This design was run with modified .lib files in place of the original ASAP7 PDK's. Gate delays, capacitances and power were changed (see the excerpt below), so these are not the results of the original ASAP7. The PDK's .lef, .gds and wire RC files are unchanged.

==> src/rtl/rr_mux_arbiter.sv <==
// rr_mux_arbiter: round-robin arbiter steering a shared 4:1 data mux onto one valid/ready channel,
// holding each grant for at most MAX_BURST beats before rotating priority.
module rr_mux_arbiter #(
  parameter int DW        = 8,
  parameter int MAX_BURST = 4
) (
  input  logic            clk,
  input  logic            rst_n,
  input  logic [3:0]      req,
  input  logic [4*DW-1:0] din,
  output logic [3:0]      ack,
  output logic [3:0]      gnt,
  output logic [1:0]      sel,
  output logic [DW-1:0]   dout,
  output logic            dout_valid,
  input  logic            dout_ready
);
  typedef enum logic {IDLE, GRANT} state_t;
  state_t     state_q;
  logic [3:0] gnt_q;
  logic [1:0] sel_q, ptr_q, pick, idx;
  logic [3:0] cnt_q;
  logic       found, granted, live;
  always_comb begin
    pick  = 2'd0;
    idx   = 2'd0;
    found = 1'b0;
    for (int k = 0; k < 4; k++) begin
      idx = ptr_q + 2'(k);
      if (!found && req[idx]) begin
        pick  = idx;
        found = 1'b1;
      end
    end
  end
  assign granted    = state_q == GRANT;
  assign live       = granted & req[sel_q];
  assign dout_valid = live;
  assign dout       = granted ? din[sel_q*DW +: DW] : '0;
  assign ack        = (live & dout_ready) ? 4'b0001 << sel_q : 4'b0000;
  assign gnt        = gnt_q;
  assign sel        = sel_q;
  // Release happens on withdrawal or on the final beat; sel keeps its value so ptr can follow it.
  always_ff @(posedge clk or negedge rst_n) begin
    if (!rst_n) begin
      state_q <= IDLE;
      gnt_q   <= '0;
      sel_q   <= '0;
      ptr_q   <= '0;
      cnt_q   <= '0;
    end else if (state_q == IDLE) begin
      if (found) begin
        sel_q   <= pick;
        gnt_q   <= 4'b0001 << pick;
        cnt_q   <= '0;
        state_q <= GRANT;
      end
    end else if (!req[sel_q] || (dout_ready && cnt_q + 4'd1 == 4'(MAX_BURST))) begin
      ptr_q   <= sel_q + 2'd1;
      gnt_q   <= '0;
      state_q <= IDLE;
      cnt_q   <= dout_ready && req[sel_q] ? cnt_q + 4'd1 : cnt_q;
    end else if (dout_ready) begin
      cnt_q <= cnt_q + 4'd1;
    end
  end
endmodule
==> config.mk <==
export PLATFORM = asap7
export DESIGN_NAME = rr_mux_arbiter
export DESIGN_NICKNAME = d
export VERILOG_FILES = /design/src/rtl/rr_mux_arbiter.sv
export SDC_FILE = /design/constraint.sdc
export NUM_CORES = 1
export LEC_CHECK = 0
export ABC_CLOCK_PERIOD_IN_PS = 250
export BC_NLDM_LIB_FILES = /design/modified/asap7sc7p5t_AO_RVT_FF_nldm_211120.lib /design/modified/asap7sc7p5t_INVBUF_RVT_FF_nldm_220122.lib /design/modified/asap7sc7p5t_OA_RVT_FF_nldm_211120.lib /design/modified/asap7sc7p5t_SIMPLE_RVT_FF_nldm_211120.lib /design/modified/asap7sc7p5t_SEQ_RVT_FF_nldm_220123.lib
export BUFFER_PORTS_ARGS = -buffer_cell BUFx2_ASAP7_75t_R
export CORE_MARGIN = 3
export CORE_UTILIZATION = 45
export CORNER = BC
export DETAILED_ROUTE_END_ITERATION = 12
export PLACE_DENSITY = 0.82
export SYNTH_ARGS = -nofsm -noshare
export SYNTH_HDL_FRONTEND = slang
export SYNTH_SLANG_ARGS = --single-unit
export TNS_END_PERCENT = 10
==> constraint.sdc <==
# times in ps, capacitances in fF
create_clock -name clk -period 250 [get_ports clk]
set_input_delay 75 -clock clk [delete_from_list [all_inputs] [get_ports clk]]
set_output_delay 75 -clock clk [all_outputs]
set_load 2 [all_outputs]
==> asap7_excerpts/config.mk <==
# Some lines of asap7/config.mk
# A value set with ?= is a default, which the design's own settings replace.
export DONT_USE_CELLS          = *x1p*_ASAP7* *xp*_ASAP7*
export DONT_USE_CELLS          += SDF* ICG*
export MIN_ROUTING_LAYER       ?= M2
export MIN_CLK_ROUTING_LAYER   ?= M4
export MAX_ROUTING_LAYER       ?= M7
==> asap7_excerpts/tech.lef <==
# Some lines of asap7/lef/asap7_tech_1x_201209.lef
LAYER M1
  TYPE ROUTING ;
  DIRECTION VERTICAL ;
  PITCH 0.036 ;
  WIDTH 0.018 ;
END M1
LAYER M2
  TYPE ROUTING ;
  DIRECTION HORIZONTAL ;
  WIDTH 0.018 ;
  PITCH 0.045 0.036 ;
END M2
LAYER M3
  TYPE ROUTING ;
  DIRECTION VERTICAL ;
  PITCH 0.036 ;
  WIDTH 0.018 ;
END M3
LAYER M4
  TYPE ROUTING ;
  DIRECTION HORIZONTAL ;
  PITCH 0.048 ;
  WIDTH 0.024 ;
END M4
LAYER M5
  TYPE ROUTING ;
  DIRECTION VERTICAL ;
  PITCH 0.048 ;
  WIDTH 0.024 ;
END M5
LAYER M6
  TYPE ROUTING ;
  DIRECTION HORIZONTAL ;
  PITCH 0.064 ;
  WIDTH 0.032 ;
END M6
LAYER M7
  TYPE ROUTING ;
  DIRECTION VERTICAL ;
  PITCH 0.064 ;
  WIDTH 0.032 ;
  TYPE ROUTING ;
  DIRECTION VERTICAL ;
END M7
# Some lines of asap7/lef/asap7sc7p5t_28_R_1x_220121a.lef
SITE asap7sc7p5t
  CLASS CORE ;
  SIZE 0.054 BY 0.270 ;
END asap7sc7p5t
==> asap7_excerpts/setRC.tcl <==
# Some lines of asap7/setRC.tcl
# kohm/um and fF/um, for estimates until the routed wires are extracted.
set_layer_rc -layer M2 -resistance 4.62311E-02 -capacitance 1.84542E-01
set_layer_rc -layer M3 -resistance 3.63251E-02 -capacitance 1.53955E-01
set_layer_rc -layer M4 -resistance 2.03083E-02 -capacitance 1.89434E-01
set_layer_rc -layer M5 -resistance 1.93005E-02 -capacitance 1.71593E-01
set_layer_rc -layer M6 -resistance 1.18619E-02 -capacitance 1.76146E-01
set_layer_rc -layer M7 -resistance 1.25311E-02 -capacitance 1.47030E-01
set_wire_rc -signal -resistance 3.23151E-02 -capacitance 1.73323E-01
set_wire_rc -clock -resistance 5.13971E-02 -capacitance 1.44549E-01
==> asap7_excerpts/modified/cells.lib <==
/* Modified .lib (not the original ASAP7 values) */
/* An excerpt, not the whole library; the values are the modified ones that the flow read. Cells:
   for some kinds of gate, the type with the most instances after synthesis of the first run. It
   also covers part of the worst setup path after layout of the first run. Delay tables are given
   for some arcs of that path, cut to the rows and columns near its slews and loads. Where several
   tables fit an arc's edges, the slowest sets its delay; tables that set no delay on this path are
   left out. The other tables are samples, cut to their first index points. All files have the units
   and conditions of the first. Everything else is left out. */
/* /design/modified/asap7sc7p5t_AO_RVT_FF_nldm_211120.lib (modified) */
library (asap7sc7p5t_AO_RVT_FF_nldm_211120) {
  delay_model : table_lookup;
  capacitive_load_unit (1,ff);
  leakage_power_unit : "1pW";
  time_unit : "1ps";
  voltage_unit : "1V";
  input_threshold_pct_fall : 50;
  input_threshold_pct_rise : 50;
  nom_voltage : 0.77;
  output_threshold_pct_fall : 50;
  output_threshold_pct_rise : 50;
  slew_lower_threshold_pct_fall : 10;
  slew_lower_threshold_pct_rise : 10;
  slew_upper_threshold_pct_fall : 90;
  slew_upper_threshold_pct_rise : 90;
  lu_table_template (delay_template_7x7_x1) {
    variable_1 : input_net_transition;
    variable_2 : total_output_net_capacitance;
  }
  power_lut_template (power_template_7x7_x1) {
    variable_1 : input_transition_time;
    variable_2 : total_output_net_capacitance;
  }
  cell (AO21x1_ASAP7_75t_R) {
    area : 0.08748;
    leakage_power () {
      value : 41.8277;
    }
    pin (Y) {
      direction : output;
      function : "(A1 * A2) + (B)";
      max_capacitance : 46.08;
      timing () {
        related_pin : "A1";
        timing_sense : positive_unate;
        timing_type : combinational;
        cell_rise (delay_template_7x7_x1) {
          index_1 ("5, 10, 20");
          index_2 ("0.72, 1.44");
          values ( \
            "10.8288, 12.8265", \
            "11.5999, 13.6008", \
            "12.8765, 14.9141" \
          );
        }
      }
      internal_power () {
        related_pin : "B";
        when : "(!A1 * !A2)";
        rise_power (power_template_7x7_x1) {
          index_1 ("5, 10, 20");
          index_2 ("0.72, 1.44");
          values ( \
            "0.158195, 0.165637", \
            "0.150599, 0.156723", \
            "0.146152, 0.151703" \
          );
        }
      }
    }
    pin (A1) {
      direction : input;
      capacitance : 0.613808;
    }
    pin (A2) {
      direction : input;
      capacitance : 0.627831;
    }
    pin (B) {
      direction : input;
      capacitance : 0.628118;
    }
  }
}
/* /design/modified/asap7sc7p5t_INVBUF_RVT_FF_nldm_220122.lib (modified) */
library (asap7sc7p5t_INVBUF_RVT_FF_nldm_211120) {
  lu_table_template (delay_template_7x7_x1) {
    variable_1 : input_net_transition;
    variable_2 : total_output_net_capacitance;
  }
  cell (BUFx3_ASAP7_75t_R) {
    area : 0.08748;
    leakage_power () {
      value : 143.512;
    }
    pin (Y) {
      direction : output;
      function : "A";
      max_capacitance : 92.16;
    }
    pin (A) {
      direction : input;
      capacitance : 0.55481;
    }
  }
  cell (BUFx6f_ASAP7_75t_R) {
    area : 0.1458;
    pin (Y) {
      direction : output;
      function : "A";
      max_capacitance : 184.32;
      timing () {
        related_pin : "A";
        timing_sense : positive_unate;
        timing_type : combinational;
        cell_rise (delay_template_7x7_x1) {
          index_1 ("10, 20, 40");
          index_2 ("2.88, 5.76, 11.52");
          values ( \
            "15.3062, 17.3344, 20.8288", \
            "18.3485, 20.4001, 23.9096", \
            "22.5163, 24.6254, 28.2229" \
          );
        }
      }
    }
    pin (A) {
      direction : input;
      capacitance : 1.06653;
    }
  }
  cell (INVx1_ASAP7_75t_R) {
    area : 0.04374;
    leakage_power () {
      value : 35.8778;
    }
    pin (Y) {
      direction : output;
      function : "!A";
      max_capacitance : 46.08;
      timing () {
        related_pin : "A";
        timing_sense : negative_unate;
        timing_type : combinational;
        cell_rise (delay_template_7x7_x1) {
          index_1 ("5, 10");
          index_2 ("0.72, 1.44");
          values ( \
            "4.73622, 6.5371", \
            "6.08402, 8.07062" \
          );
        }
      }
    }
    pin (A) {
      direction : input;
      capacitance : 0.731576;
    }
  }
}
/* /design/modified/asap7sc7p5t_OA_RVT_FF_nldm_211120.lib (modified) */
library (asap7sc7p5t_OA_RVT_FF_nldm_211120) {
  lu_table_template (delay_template_7x7_x1) {
    variable_1 : input_net_transition;
    variable_2 : total_output_net_capacitance;
  }
  cell (OA211x2_ASAP7_75t_R) {
    area : 0.11664;
    leakage_power () {
      value : 90.0934;
    }
    pin (Y) {
      direction : output;
      function : "(A1 * B * C) + (A2 * B * C)";
      max_capacitance : 92.16;
      timing () {
        related_pin : "B";
        timing_sense : positive_unate;
        timing_type : combinational;
        when : "(A1 * A2 * C)";
        cell_fall (delay_template_7x7_x1) {
          index_1 ("5, 10");
          index_2 ("2.88, 5.76");
          values ( \
            "29.5878, 34.3438", \
            "31.2313, 35.9982" \
          );
        }
      }
    }
    pin (A1) {
      direction : input;
      capacitance : 0.459991;
    }
    pin (A2) {
      direction : input;
      capacitance : 0.484856;
    }
    pin (B) {
      direction : input;
      capacitance : 0.371464;
    }
    pin (C) {
      direction : input;
      capacitance : 0.380172;
    }
  }
}
/* /design/modified/asap7sc7p5t_SIMPLE_RVT_FF_nldm_211120.lib (modified) */
library (asap7sc7p5t_SIMPLE_RVT_FF_nldm_250407) {
  lu_table_template (delay_template_7x7) {
    variable_1 : input_net_transition;
    variable_2 : total_output_net_capacitance;
  }
  power_lut_template (power_template_7x7) {
    variable_1 : input_transition_time;
    variable_2 : total_output_net_capacitance;
  }
  cell (AND2x2_ASAP7_75t_R) {
    area : 0.08748;
    cell_leakage_power : 82.2506;
    leakage_power () {
      value : 82.2506;
    }
    pin (Y) {
      direction : output;
      function : "(A * B)";
      max_capacitance : 92.16;
      internal_power () {
        related_pin : "B";
        rise_power (power_template_7x7) {
          index_1 ("5, 10");
          index_2 ("1.44, 2.88");
          values ( \
            "0.485078, 0.501277", \
            "0.477743, 0.491902" \
          );
        }
      }
    }
    pin (A) {
      direction : input;
      capacitance : 0.656011;
    }
    pin (B) {
      direction : input;
      capacitance : 0.669333;
    }
  }
  cell (AND2x4_ASAP7_75t_R) {
    area : 0.1458;
    pin (Y) {
      direction : output;
      function : "(A * B)";
      max_capacitance : 184.32;
      timing () {
        related_pin : "A";
        timing_sense : positive_unate;
        timing_type : combinational;
        cell_rise (delay_template_7x7) {
          index_1 ("10, 20, 40");
          index_2 ("2.88, 5.76");
          values ( \
            "16.9499, 19.7487", \
            "18.8556, 21.671", \
            "21.5747, 24.4448" \
          );
        }
      }
    }
    pin (A) {
      direction : input;
      capacitance : 1.30882;
    }
    pin (B) {
      direction : input;
      capacitance : 1.26127;
    }
  }
  cell (NAND2x1_ASAP7_75t_R) {
    area : 0.08748;
    cell_leakage_power : 66.4507;
    leakage_power () {
      value : 66.4507;
    }
    pin (Y) {
      direction : output;
      function : "(!A) + (!B)";
      max_capacitance : 46.08;
    }
    pin (A) {
      direction : input;
      capacitance : 0.841604;
    }
    pin (B) {
      direction : input;
      capacitance : 0.842829;
    }
  }
  cell (NAND2x2_ASAP7_75t_R) {
    area : 0.1458;
    pin (Y) {
      direction : output;
      function : "(!A) + (!B)";
      max_capacitance : 92.16;
      timing () {
        related_pin : "B";
        timing_sense : negative_unate;
        timing_type : combinational;
        cell_fall (delay_template_7x7) {
          index_1 ("10, 20");
          index_2 ("1.44, 2.88");
          values ( \
            "7.66752, 9.90718", \
            "9.27328, 12.2304" \
          );
        }
      }
    }
    pin (A) {
      direction : input;
      capacitance : 1.63729;
    }
    pin (B) {
      direction : input;
      capacitance : 1.73297;
    }
  }
  cell (NOR2x1_ASAP7_75t_R) {
    area : 0.08748;
    cell_leakage_power : 27.9825;
    leakage_power () {
      value : 27.9825;
    }
    pin (Y) {
      direction : output;
      function : "(!A * !B)";
      max_capacitance : 46.08;
    }
    pin (A) {
      direction : input;
      capacitance : 0.969602;
    }
    pin (B) {
      direction : input;
      capacitance : 0.982729;
    }
  }
  cell (NOR3x2_ASAP7_75t_R) {
    area : 0.2916;
    pin (Y) {
      direction : output;
      function : "(!A * !B * !C)";
      max_capacitance : 92.16;
      timing () {
        related_pin : "B";
        timing_sense : negative_unate;
        timing_type : combinational;
        cell_rise (delay_template_7x7) {
          index_1 ("10, 20");
          index_2 ("1.44, 2.88");
          values ( \
            "11.7883, 14.2395", \
            "13.7379, 16.6425" \
          );
        }
      }
    }
    pin (A) {
      direction : input;
      capacitance : 2.58142;
    }
    pin (B) {
      direction : input;
      capacitance : 2.52354;
    }
    pin (C) {
      direction : input;
      capacitance : 2.34237;
    }
  }
  cell (OR2x2_ASAP7_75t_R) {
    area : 0.08748;
    cell_leakage_power : 74.7593;
    leakage_power () {
      value : 74.7593;
    }
    pin (Y) {
      direction : output;
      function : "(A) + (B)";
      max_capacitance : 92.16;
      timing () {
        related_pin : "A";
        timing_sense : positive_unate;
        timing_type : combinational;
        cell_rise (delay_template_7x7) {
          index_1 ("5, 10");
          index_2 ("1.44, 2.88");
          values ( \
            "12.8553, 14.9751", \
            "14.26, 16.3742" \
          );
        }
      }
    }
    pin (A) {
      direction : input;
      capacitance : 0.665978;
    }
    pin (B) {
      direction : input;
      capacitance : 0.663569;
    }
  }
  cell (TIEHIx1_ASAP7_75t_R) {
    area : 0.04374;
    cell_leakage_power : 0.882143;
    leakage_power () {
      value : 0.882143;
    }
    pin (H) {
      direction : output;
      function : "1";
    }
  }
  cell (XOR2x2_ASAP7_75t_R) {
    area : 0.16038;
    cell_leakage_power : 100.941;
    leakage_power () {
      value : 100.941;
    }
    pin (Y) {
      direction : output;
      function : "(A * !B) + (!A * B)";
      max_capacitance : 92.16;
      timing () {
        related_pin : "A";
        timing_sense : non_unate;
        timing_type : combinational;
        cell_rise (delay_template_7x7) {
          index_1 ("5, 10, 20");
          index_2 ("1.44, 2.88");
          values ( \
            "19.2461, 21.4001", \
            "20.4687, 22.6261", \
            "22.5949, 24.7541" \
          );
        }
      }
    }
    pin (A) {
      direction : input;
      capacitance : 0.85641;
    }
    pin (B) {
      direction : input;
      capacitance : 0.930296;
    }
  }
}
/* /design/modified/asap7sc7p5t_SEQ_RVT_FF_nldm_220123.lib (modified) */
library (asap7sc7p5t_SEQ_RVT_FF_nldm_220123) {
  lu_table_template (delay_template_7x7) {
    variable_1 : input_net_transition;
    variable_2 : total_output_net_capacitance;
  }
  power_lut_template (passive_power_template_7x1) {
    variable_1 : input_transition_time;
  }
  cell (DFFASRHQNx1_ASAP7_75t_R) {
    area : 0.37908;
    leakage_power () {
      value : 110.589;
    }
    pin (QN) {
      direction : output;
      function : "IQN";
      max_capacitance : 46.08;
      timing () {
        related_pin : "CLK";
        timing_sense : non_unate;
        timing_type : rising_edge;
        cell_rise (delay_template_7x7) {
          index_1 ("5, 10, 20");
          index_2 ("0.72, 1.44, 2.88");
          values ( \
            "52.8298, 57.8804, 66.2167", \
            "54.9964, 60.0614, 68.4018", \
            "58.8685, 63.9342, 72.2738" \
          );
        }
      }
    }
    pin (CLK) {
      direction : input;
      capacitance : 0.467931;
      internal_power () {
        when : "(!D * !RESETN * !SETN * !QN)";
        rise_power (passive_power_template_7x1) {
          index_1 ("5, 10, 20");
          values ( \
            "0.36795, 0.362626, 0.357469" \
          );
        }
      }
    }
    pin (D) {
      direction : input;
      capacitance : 0.579789;
    }
    pin (RESETN) {
      direction : input;
      capacitance : 0.746705;
    }
    pin (SETN) {
      direction : input;
      capacitance : 1.08295;
    }
    ff (IQN,IQNN) {
      clear : "!SETN";
      clocked_on : "CLK";
      next_state : "!D";
      preset : "!RESETN";
    }
  }
}
(results with the modified .lib)
* Cells and area after synthesis of the first run, for the excerpt's cell types
Cells by type:
- AO21x1 | count 23, area of all instances 2.012 um^2
- AND2x2 | count 21, area of all instances 1.837 um^2
- INVx1 | count 14, area of all instances 0.612 um^2
- DFFASRHQNx1 | count 13, area of all instances 4.928 um^2
- OA211x2 | count 12, area of all instances 1.400 um^2
- BUFx3 | count 10, area of all instances 0.875 um^2
- OR2x2 | count 8, area of all instances 0.700 um^2
- NAND2x1 | count 5, area of all instances 0.437 um^2
- NOR2x1 | count 4, area of all instances 0.350 um^2
- NAND2x2 | count 2, area of all instances 0.292 um^2
- NOR3x2 | count 1, area of all instances 0.292 um^2
- XOR2x2 | count 1, area of all instances 0.160 um^2
- AND2x4 | count 1, area of all instances 0.146 um^2
- BUFx6f | count 1, area of all instances 0.146 um^2
- TIEHIx1 | count 1, area of all instances 0.044 um^2
- types not in the excerpt (14) | count 39, area of all instances 3.995 um^2
- all cells | count 156, area of all instances 18.225 um^2

* Worst setup path after layout of the first run, arc by arc
Extracted parasitics: loads include the wires, and delays are computed at the effective capacitance, not at the whole load.
Start of the path: kind flip-flop to output port, launch clock arrival 35.6 ps
Arcs:
- DFFASRHQNx1 | timing arc CLK -> QN, edges rise -> rise, input wire delay 0.0 ps, input slew 19.5 ps, fanout 1, output load 1.14 fF, cell delay 61.6 ps, arrival at the output 97.3 ps
- BUFx6f | timing arc A -> Y, edges rise -> rise, input wire delay 0.1 ps, input slew 23.1 ps, fanout 10, output load 9.01 fF, cell delay 22.6 ps, arrival at the output 119.9 ps
- NAND2x2 | timing arc B -> Y, edges rise -> fall, input wire delay 1.3 ps, input slew 16.5 ps, fanout 2, output load 0.93 fF, cell delay 7.8 ps, arrival at the output 128.9 ps
- OA211x2 | timing arc B -> Y, edges fall -> fall, input wire delay 0.0 ps, input slew 9.2 ps, fanout 2, output load 3.28 fF, cell delay 31.5 ps, arrival at the output 160.4 ps
- NOR3x2 | timing arc B -> Y, edges fall -> rise, input wire delay 0.4 ps, input slew 16.8 ps, fanout 2, output load 2.15 fF, cell delay 14.4 ps, arrival at the output 175.3 ps
- AND2x4 | timing arc A -> Y, edges rise -> rise, input wire delay 0.3 ps, input slew 21.0 ps, fanout 5, output load 4.35 fF, cell delay 20.2 ps, arrival at the output 195.8 ps
- AND3x2 | timing arc C -> Y, edges rise -> rise, input wire delay 0.6 ps, input slew 12.5 ps, fanout 1, output load 1.36 fF, cell delay 24.3 ps, arrival at the output 220.7 ps
- BUFx6f | timing arc A -> Y, edges rise -> rise, input wire delay 0.1 ps, input slew 11.7 ps, fanout 1, output load 2.47 fF, cell delay 15.5 ps, arrival at the output 236.3 ps
At the end point: data arrival time 236.5 ps, data required time 175.0 ps, path slack -61.5 ps

(results with the modified .lib)
==> results of run 1 <==
==> layer usage <==
metal,global-route usage,part of all wire,vias up
M5,0.0343,0.14,0
M3,0.0663,0.39,124
M2,0.0650,0.27,856
M4,0.0413,0.20,37
M6,0,0,0
M7,0,0,-
M1,-,-,656
==> kinds of logic after synthesis <==
| logic type | Yosys count | synth area share |
|---|---|---|
| xor gates and xnor gates | 1 | 0.00880 |
| DFF | 13 | 0.270 |
| buffers and inverters | 35 | 0.131 |
| AOI/OAI and AO/OA | 51 | 0.294 |
| and+or+nand+nor | 55 | 0.293 |
| other | 1 | 0.00240 |
==> cell usage after synthesis (all sizes together) <==
master / count / area, um2
NOR2: 4 / 0.350
AND2: 22 / 1.98
AND3: 7 / 0.685
XOR2: 1 / 0.160
OAI21: 4 / 0.467
AOI21: 1 / 0.117
AO21: 23 / 2.01
AND4: 2 / 0.204
BUF: 20 / 1.72
TIEHI: 1 / 0.0437
NOR3: 1 / 0.292
AO32: 4 / 0.467
OR3: 1 / 0.0875
AO22: 3 / 0.394
OR2: 8 / 0.700
OA21: 3 / 0.306
OR4: 3 / 0.306
DFFASRHQN: 13 / 4.93
INV: 15 / 0.671
NAND2: 7 / 0.729
AOI221: 1 / 0.204
OA211: 12 / 1.40
==> critical path, cell delays in order, from the launching register on <==
cell	delay, ps
DFFASRHQNx1	62
BUFx6f	23
NAND2x2	8
OA211x2	31
NOR3x2	14
AND2x4	20
AND3x2	24
BUFx6f	15
==> power groups by stage <==
| stage | registers, mW | clock network [mW] | logic, mW |
|---|---|---|---|
| 2_1_floorplan | 0.140 | 0 | 0.511 |
| 3_3_place_gp | 0.154 | 0 | 0.580 |
| 3_5_place_dp | 0.154 | 0 | 0.582 |
| 4_1_cts | 0.152 | 0.0475 | 0.597 |
| 5_1_grt | 0.153 | 0.0501 | 0.621 |
| 6_report | 0.151 | 0.0466 | 0.593 |
==> sequential cells by signal, summed over array words and instances, names as in the netlist <==
signal and cells:
cnt_q 4, gnt 4, granted 1, ptr_q 2, sel 2
==> what timing repair did <==
item | in CTS | in global routing
gates resized for setup | 10 | 0
setup buffers | 1 | 0
gates cloned | 0 | 0
pin swaps | 0 | 1
setup endpoints to repair | 14 | 14
==> per-stage QoR <==
step | utilization | power, mW | cell area (um2) | hold WS [ps]
2_1_floorplan | - | 0.651 | 18.9 | 50.8
3_3_place_gp | 0.644 | 0.733 | 24.2 | 57.8
3_5_place_dp | 0.644 | 0.736 | 24.2 | 57.9
4_1_cts | 0.664 | 0.796 | 24.9 | 32.7
5_1_grt | 0.664 | 0.824 | 24.9 | 31.4
6_report | 0.664 | 0.791 | 24.9 | 33.1
==> final timing paths <==
check	endpoint	slack (ps)	cells after the start
min in group clk	gnt[1]$_DFFE_PN0P_	58	2
max in group asynchronous	cnt_q[3]$_DFFE_PN0P_	204	1
worst max register to register	cnt_q[3]$_DFFE_PN0P_	22	7
worst min register to register	gnt[1]$_DFFE_PN0P_	58	2
worst max-delay path	ack[2]	-62	7
worst min-delay path	gnt[2]$_DFFE_PN0P_	33	1
==> final cells by class <==
| cell class | instances | share of cell area |
|---|---|---|
| multi-input cells | 107 | 0.436 |
| repair buffers | 76 | 0.252 |
| flip-flops and latches | 13 | 0.198 |
| well taps | 44 | 0.0515 |
| inverters | 15 | 0.0269 |
| tie cells | 13 | 0.0228 |
| clock buffers | 4 | 0.0129 |
==> out/results.tsv, run 1 <==
metric	value	unit
cp_max_fo	10	
p_sw	0.315	mW
ff_latch_area	4.93	um2
ant_nets	0	
maxSlewHeadroom	0.792	
synth.avg_cell_area	0.117	um2
worst_slack	-61.5	ps
critPathLaunchType	flip-flop	
boundaryPins	58	
finClkSkew	2.07	ps
cts.sinks	13	
die_y	12.4	um
drive_gt1_frac	0.592	
yosysWarningCount	1	
intPower	0.476	mW
rows	22	
drt_iter0_drc	45	
stdcell_count	272	
vias	1673	
drv_slew	0	
pre_cts_ws	-32.2	ps
p_leak	12.4	nW
hpwl	449	um
wirelength	520	um
clk_pin_slew_worst_paths	19	ps
grt_pass1_wl	790	um
crit_arrival	237	ps
ys_ff_latch	13	
die_area	153	um2
antennaDiodeCount	0	
end_kind	primary output	
seqPwrFrac	0.191	
ctsHoldBuffers	0	
grt_pass1_vias	1624	
port_buffers	57	
status	finished, violations left	
grtUsageTotal	0.0409	
cap_viol_max_count	0	
clockBufferDepth	2	
timing_hold_violations_final	0	
switching_share	0.399	
clockPowerShare	0.059	
crit_type	reg -> out	
grt_setup_unrepaired	true	
worstHoldPathType	in -> async	
pwr-share-comb	0.750	
critPathRequiredTime	175	ps
fin_crit	312	ps
reg2reg_from	sel[1]$_DFFE_PN0P_	
dp_cells	267	
grt_max_degree	15	
wl_m3	204	um
syn_inst	156	
fill_cells	223	
multi_input_area	10.9	um2
final_nets	268	
synth_cell_types	29	
start_util	0.486	
vias_per_cell	6.15	
grt_overflow	0	
syn_to_final_growth	36.7	%
cts_tree	built	
drc	0	
ys_seq_area_frac	0.270	
crit_path_start	sel[1]$_DFFE_PN0P_	
drt-m2-wl	138	um
violations	negative setup slack	
core	37.5	um2
clk_latency	36	ps
wl_per_cell	1.91	um
wl_m4	105	um
layout_commonest_cell	BUFx2	
numCtsBuffers	3	
power.density	31800	nW/um2
place.gp.congestion	0.513	
htree_levels	1	
finalSetupViolCount	14	
root_buffer	BUFx2	
mostFrequentLayoutCells	56 x BUFx2, 23 x AO21x1, 21 x AND2x2	
ir_worst_vdd	7.80	mV
setup_tns	-793	ps
netlist_area	18.2	um2
max_freq	3210	MHz
tightest_slew	66.5	ps
die_w	12.4	um
finalCritPeriodShare	1.25	
drt_pre_antenna_iters	5	
No activity file was read; power rests on OpenSTA's default activity.
==> inputs of run 2 (changes only) <==
--- a/config.mk
+++ b/config.mk
@@ -8,11 +8,14 @@
 export ABC_CLOCK_PERIOD_IN_PS = 250
 export BC_NLDM_LIB_FILES = /design/modified/asap7sc7p5t_AO_RVT_FF_nldm_211120.lib /design/modified/asap7sc7p5t_INVBUF_RVT_FF_nldm_220122.lib /design/modified/asap7sc7p5t_OA_RVT_FF_nldm_211120.lib /design/modified/asap7sc7p5t_SIMPLE_RVT_FF_nldm_211120.lib /design/modified/asap7sc7p5t_SEQ_RVT_FF_nldm_220123.lib
 export BUFFER_PORTS_ARGS = -buffer_cell BUFx2_ASAP7_75t_R
+export CELL_PAD_IN_SITES_DETAIL_PLACEMENT = 0
+export CELL_PAD_IN_SITES_GLOBAL_PLACEMENT = 1
+export CORE_ASPECT_RATIO = 2
 export CORE_MARGIN = 3
-export CORE_UTILIZATION = 45
+export CORE_UTILIZATION = 33
 export CORNER = BC
 export DETAILED_ROUTE_END_ITERATION = 12
-export PLACE_DENSITY = 0.82
+export PLACE_DENSITY = 0.81
 export SYNTH_ARGS = -nofsm -noshare
 export SYNTH_HDL_FRONTEND = slang
 export SYNTH_SLANG_ARGS = --single-unit
(results with the modified .lib)
==> out/results.tsv, run 2 (synthesis results as in run 1) <==
metric	value	unit	change
wl_per_cell	1.79	um	-6.4%
grt_setup_unrepaired	true		
r2r-end	ptr_q[1]$_DFFE_PN0P_		
critPathRequiredTime	175	ps	about the same
drt_pre_antenna_iters	2		-3
die_y	16.5	um	+34%
grt_pass1_wl	807	um	+2.2%
fill_cells	326		+46%
die_area	186	um2	+22%
grt_pass1_vias	1622		-0.12%
boundaryPins	58		unchanged
mostFrequentLayoutCells	56 x BUFx2, 23 x AO21x1, 21 x AND2x2		
vias	1613		-3.6%
cts.sinks	13		unchanged
timing_hold_violations_final	0		unchanged
core	53.2	um2	+42%
finalSetupViolCount	14		unchanged
cts_tree	built		
placed_area	25.5	um2	+5.4%
clk_latency	36	ps	about the same
htree_levels	1		unchanged
worst-r2r-setup-slack	7	ps	-15 ps
crit_type	reg -> out		
hpwl	490	um	+9.1%
ff_latch_area	4.93	um2	unchanged
cap_viol_max_count	0		unchanged
die_w	11.3	um	-9.0%
syn_to_final_growth	44.2	%	
ant_nets	0		unchanged
antennaDiodeCount	0		unchanged
grtUsageTotal	0.0356		-0.00531
reg2regPathDepth	7		unchanged
wirelength	553	um	+6.3%
finalCritPeriodShare	1.25		+0.00826
final_util	0.494		-0.170
power.density	31000	nW/um2	-2.3%
clockBufferDepth	2		unchanged
drc	0		unchanged
critPathLaunchType	flip-flop		
root_buffer	BUFx2		
fin_crit	314	ps	+2.06 ps
finClkSkew	2.01	ps	-0.0565 ps
status	finished, violations left		
tightest_slew	69.8	ps	+3.31 ps
setup_tns	-845	ps	-51.7 ps
max_freq	3190	MHz	-0.66%
maxSlewHeadroom	0.782		-0.0103
p_leak	12.8	nW	+3.1%
final_nets	273		+1.9%
rows	38		+73%
clk_pin_slew_worst_paths	19	ps	about the same
numCtsBuffers	3		unchanged
drv_slew	0		unchanged
place.gp.congestion	0.495		-3.5%
worst_slack	-63.6	ps	-2.06 ps
port_buffers	57		unchanged
grt_overflow	0		unchanged
ir_worst_vdd	11.6	mV	+48%
stdcell_area	26.3	um2	+5.5%
end_kind	primary output		
grt_max_degree	14		-1
layout_commonest_cell	BUFx2		
holdWs	32.2	ps	-0.922 ps
multi_input_area	10.9	um2	unchanged
crit_arrival	239	ps	+2 ps
drt_iter0_drc	48		+6.7%
worstHoldPathType	in -> async		
drive_gt1_frac	0.601		+0.00875
start_util	0.343		-0.143
vias_per_cell	5.22		-15%
reg2reg_from	sel[0]$_DFFE_PN0P_		
violations	negative setup slack		
power	0.816	mW	+3.1%
cp_max_fo	11		+1
[run 2: layout make-up]
cell class,instances,area share
multi-input cells,107,0.413
repair buffers,81,0.256
flip-flops and latches,13,0.187
well taps,76,0.0843
inverters,15,0.0255
tie cells,13,0.0216
clock buffers,4,0.0122
[run 2: per-layer routing]
layer	vias to the layer above	GRT usage	wire [um]
M1	666	-	-
M2	826	0.0434	129
M3	77	0.0717	258
M4	42	0.0294	87
M5	2	0.0324	77
M6	0	0	0
M7	-	0	0
[run 2: where the power goes]
part	total [mW]	internal, mW	switching (mW)
clock network	0.0465	0.0234	0.0231
registers	0.152	0.124	0.0280
logic	0.617	0.349	0.269
total	0.816	0.496	0.320
[run 2: worst max-delay path by stage]
stage                                  start      end
after floorplan           sel[1]$_DFFE_PN0P_   ack[0]
after global placement                req[1]   ack[1]
after detailed placement              req[1]   ack[3]
after CTS                 sel[1]$_DFFE_PN0P_  dout[5]
after global routing      sel[1]$_DFFE_PN0P_   ack[3]
final                     sel[1]$_DFFE_PN0P_   ack[1]
[run 2: what timing repair did]
action | CTS | global route
pin swaps | 0 | 0
setup endpoints to repair | 15 | 19
gates resized for setup | 10 | 2
setup buffers | 1 | 0
hold buffers | 0 | 0
[run 2: worst max-delay path, cell delays in order (launching register included)]
cell,delay [ps]
DFFASRHQNx1,61
BUFx6f,22
NAND2x2,8
OA211x2,31
NOR3x2,14
AND2x4,20
AND3x2,24
BUFx6f,15
[run 2: stage by stage]
| stage | cells | setup slack [ps] |
|---|---|---|
| floorplan | 168 | -5.51 |
| global route | 309 | -71.2 |
| finish | 309 | -63.6 |
| CTS | 309 | -64.0 |
| detailed placement | 304 | -31.1 |
| global placement | 304 | -30.8 |
==> inputs of run 3 (changes only) <==
--- a/config.mk
+++ b/config.mk
@@ -7,15 +7,15 @@
 export LEC_CHECK = 0
 export ABC_CLOCK_PERIOD_IN_PS = 250
 export BC_NLDM_LIB_FILES = /design/modified/asap7sc7p5t_AO_RVT_FF_nldm_211120.lib /design/modified/asap7sc7p5t_INVBUF_RVT_FF_nldm_220122.lib /design/modified/asap7sc7p5t_OA_RVT_FF_nldm_211120.lib /design/modified/asap7sc7p5t_SIMPLE_RVT_FF_nldm_211120.lib /design/modified/asap7sc7p5t_SEQ_RVT_FF_nldm_220123.lib
-export BUFFER_PORTS_ARGS = -buffer_cell BUFx2_ASAP7_75t_R
 export CELL_PAD_IN_SITES_DETAIL_PLACEMENT = 0
 export CELL_PAD_IN_SITES_GLOBAL_PLACEMENT = 1
 export CORE_ASPECT_RATIO = 2
 export CORE_MARGIN = 3
-export CORE_UTILIZATION = 33
+export CORE_UTILIZATION = 40
 export CORNER = BC
 export DETAILED_ROUTE_END_ITERATION = 12
-export PLACE_DENSITY = 0.81
+export DONT_BUFFER_PORTS = 1
+export PLACE_DENSITY = 0.79
 export SYNTH_ARGS = -nofsm -noshare
 export SYNTH_HDL_FRONTEND = slang
 export SYNTH_SLANG_ARGS = --single-unit
(results with the modified .lib)
==> out/results.tsv, run 3 (synthesis results as in run 1) <==
metric	value	unit	change
status	finished, violations left		
violations	negative setup slack		
finalCritPeriodShare	1.21		-0.0456
clockPowerShare	0.066		+0.009
cts_post_setup_buffers_inserted	0		-1
finClkSkew	2.20	ps	+0.194 ps
drt_iter0_drc	16		-67%
die_w	10.8	um	-4.3%
fin_crit	302	ps	-11.4 ps
vias	1386		-14%
grt_pass1_vias	1352		-17%
grt_setup_unrepaired	true		
ir_worst_vdd	8.54	mV	-26%
pwr-share-comb	0.720		-0.037
drt_pre_antenna_iters	4		+2
mostFrequentLayoutCells	23 x AO21x1, 21 x AND2x2, 14 x INVx1		
r2r-end	cnt_q[3]$_DFFE_PN0P_		
drt-m2-wl	117	um	-9.3%
root_buffer	BUFx2		
cts_tree	built		
grtUsageTotal	0.0368		+0.00121
drive_gt1_frac	0.440		-0.161
p_leak	8.70	nW	-32%
critPathRequiredTime	175	ps	about the same
grt_pass1_wl	746	um	-7.6%
switching_share	0.415		+0.0231
wl_per_cell	2.22	um	+24%
hpwl	456	um	-7.0%
finalSetupViolCount	14		unchanged
final_nets	206		-25%
wl_m4	143	um	+64%
wirelength	520	um	-6.0%
syn_to_final_growth	14.1	%	
numCtsBuffers	3		unchanged
core	43.1	um2	-19%
clk_latency	36	ps	about the same
worst_slack	-52.2	ps	+11.4 ps
port_buffers	0		-100%
place.gp.congestion	0.504		+1.8%
cp_max_fo	8		-3
seqPwrFrac	0.215		+0.029
maxSlewHeadroom	0.759		-0.0224
vias_per_cell	5.92		+13%
tightest_slew	77.0	ps	+7.15 ps
reg2reg_from	sel[1]$_DFFE_PN0P_		
ant_nets	0		unchanged
cts.sinks	13		unchanged
crit_path_start	sel[1]$_DFFE_PN0P_		
reg2regPathDepth	7		unchanged
power	0.719	mW	-12%
wl_m3	210	um	-19%
p_sw	0.298	mW	-6.7%
rows	34		-11%
critPathLaunchType	flip-flop		
grt_overflow	0		unchanged
end_kind	primary output		
die_y	15.5	um	-5.8%
antennaDiodeCount	0		unchanged
drv_slew	0		unchanged
intPower	0.421	mW	-15%
timing_hold_violations_final	0		unchanged
worstHoldPathType	in -> async		
boundaryPins	58		unchanged
cap_viol_max_count	0		unchanged
holdWs	8.28	ps	-23.9 ps
fill_cells	246		-25%
layout_commonest_cell	AO21x1		
worst-r2r-setup-slack	15	ps	+8 ps
final_util	0.482		-0.0122
ff_latch_area	4.93	um2	unchanged
htree_levels	1		unchanged
ctsResizeCount	0		-10
clockBufferDepth	2		unchanged
crit_arrival	227	ps	-11 ps
ctsHoldBuffers	0		unchanged
drc	0		unchanged
max_freq	3310	MHz	+3.8%
power.density	34600	nW/um2	+11%
grt_max_degree	14		unchanged
start_util	0.423		+0.0799
die_area	167	um2	-9.9%
clk_pin_slew_worst_paths	20	ps	about the same
multi_input_area	10.9	um2	unchanged
crit_type	reg -> out		
run 3: how the worst max path moves through the flow:
stage                   to  depth (start not counted)
floorplan           ack[0]                          6
global placement    ack[3]                          6
detailed placement  ack[2]                          6
CTS                 ack[2]                          6
global route        ack[0]                          6
finish              ack[2]                          6
run 3: per-layer routing:
layer | part of all wire | track usage
M2 | 0.23 | 0.0470
M3 | 0.40 | 0.0628
M4 | 0.28 | 0.0542
M5 | 0.092 | 0.0230
M6 | 0 | 0
M7 | 0 | 0
run 3: power groups by stage:
stage               clock network (mW)  registers [mW]  logic, mW
floorplan                            0           0.140      0.511
global placement                     0           0.157      0.514
detailed placement                   0           0.157      0.521
CTS                             0.0475           0.155      0.522
global route                    0.0498           0.157      0.542
finish                          0.0471           0.154      0.517
run 3: area by class of cell:
class                   instances  share of cell area
tie cells                      13              0.0273
repair buffers                 14              0.0701
flip-flops and latches         13               0.237
multi-input cells             107               0.522
clock buffers                   4              0.0154
inverters                      15              0.0323
well taps                      68              0.0954
run 3: stage by stage:
step	worst slack [ps]	instances	TNS [ps]	instance area, um2
after floorplan	-5.51	168	-58.5	18.9
after global placement	-5.58	230	-43.4	20.5
after detailed placement	-7.54	230	-56.7	20.5
after CTS	-52.9	234	-625	20.8
after global routing	-59.8	234	-719	20.8
final	-52.2	234	-620	20.8
run 3: critical path: stages (launching register included):
cell,delay (ps)
DFFASRHQNx1,66
BUFx6f,24
NAND2x2,8
OA211x2,31
NOR3x2,14
AND2x4,20
AND3x2,26
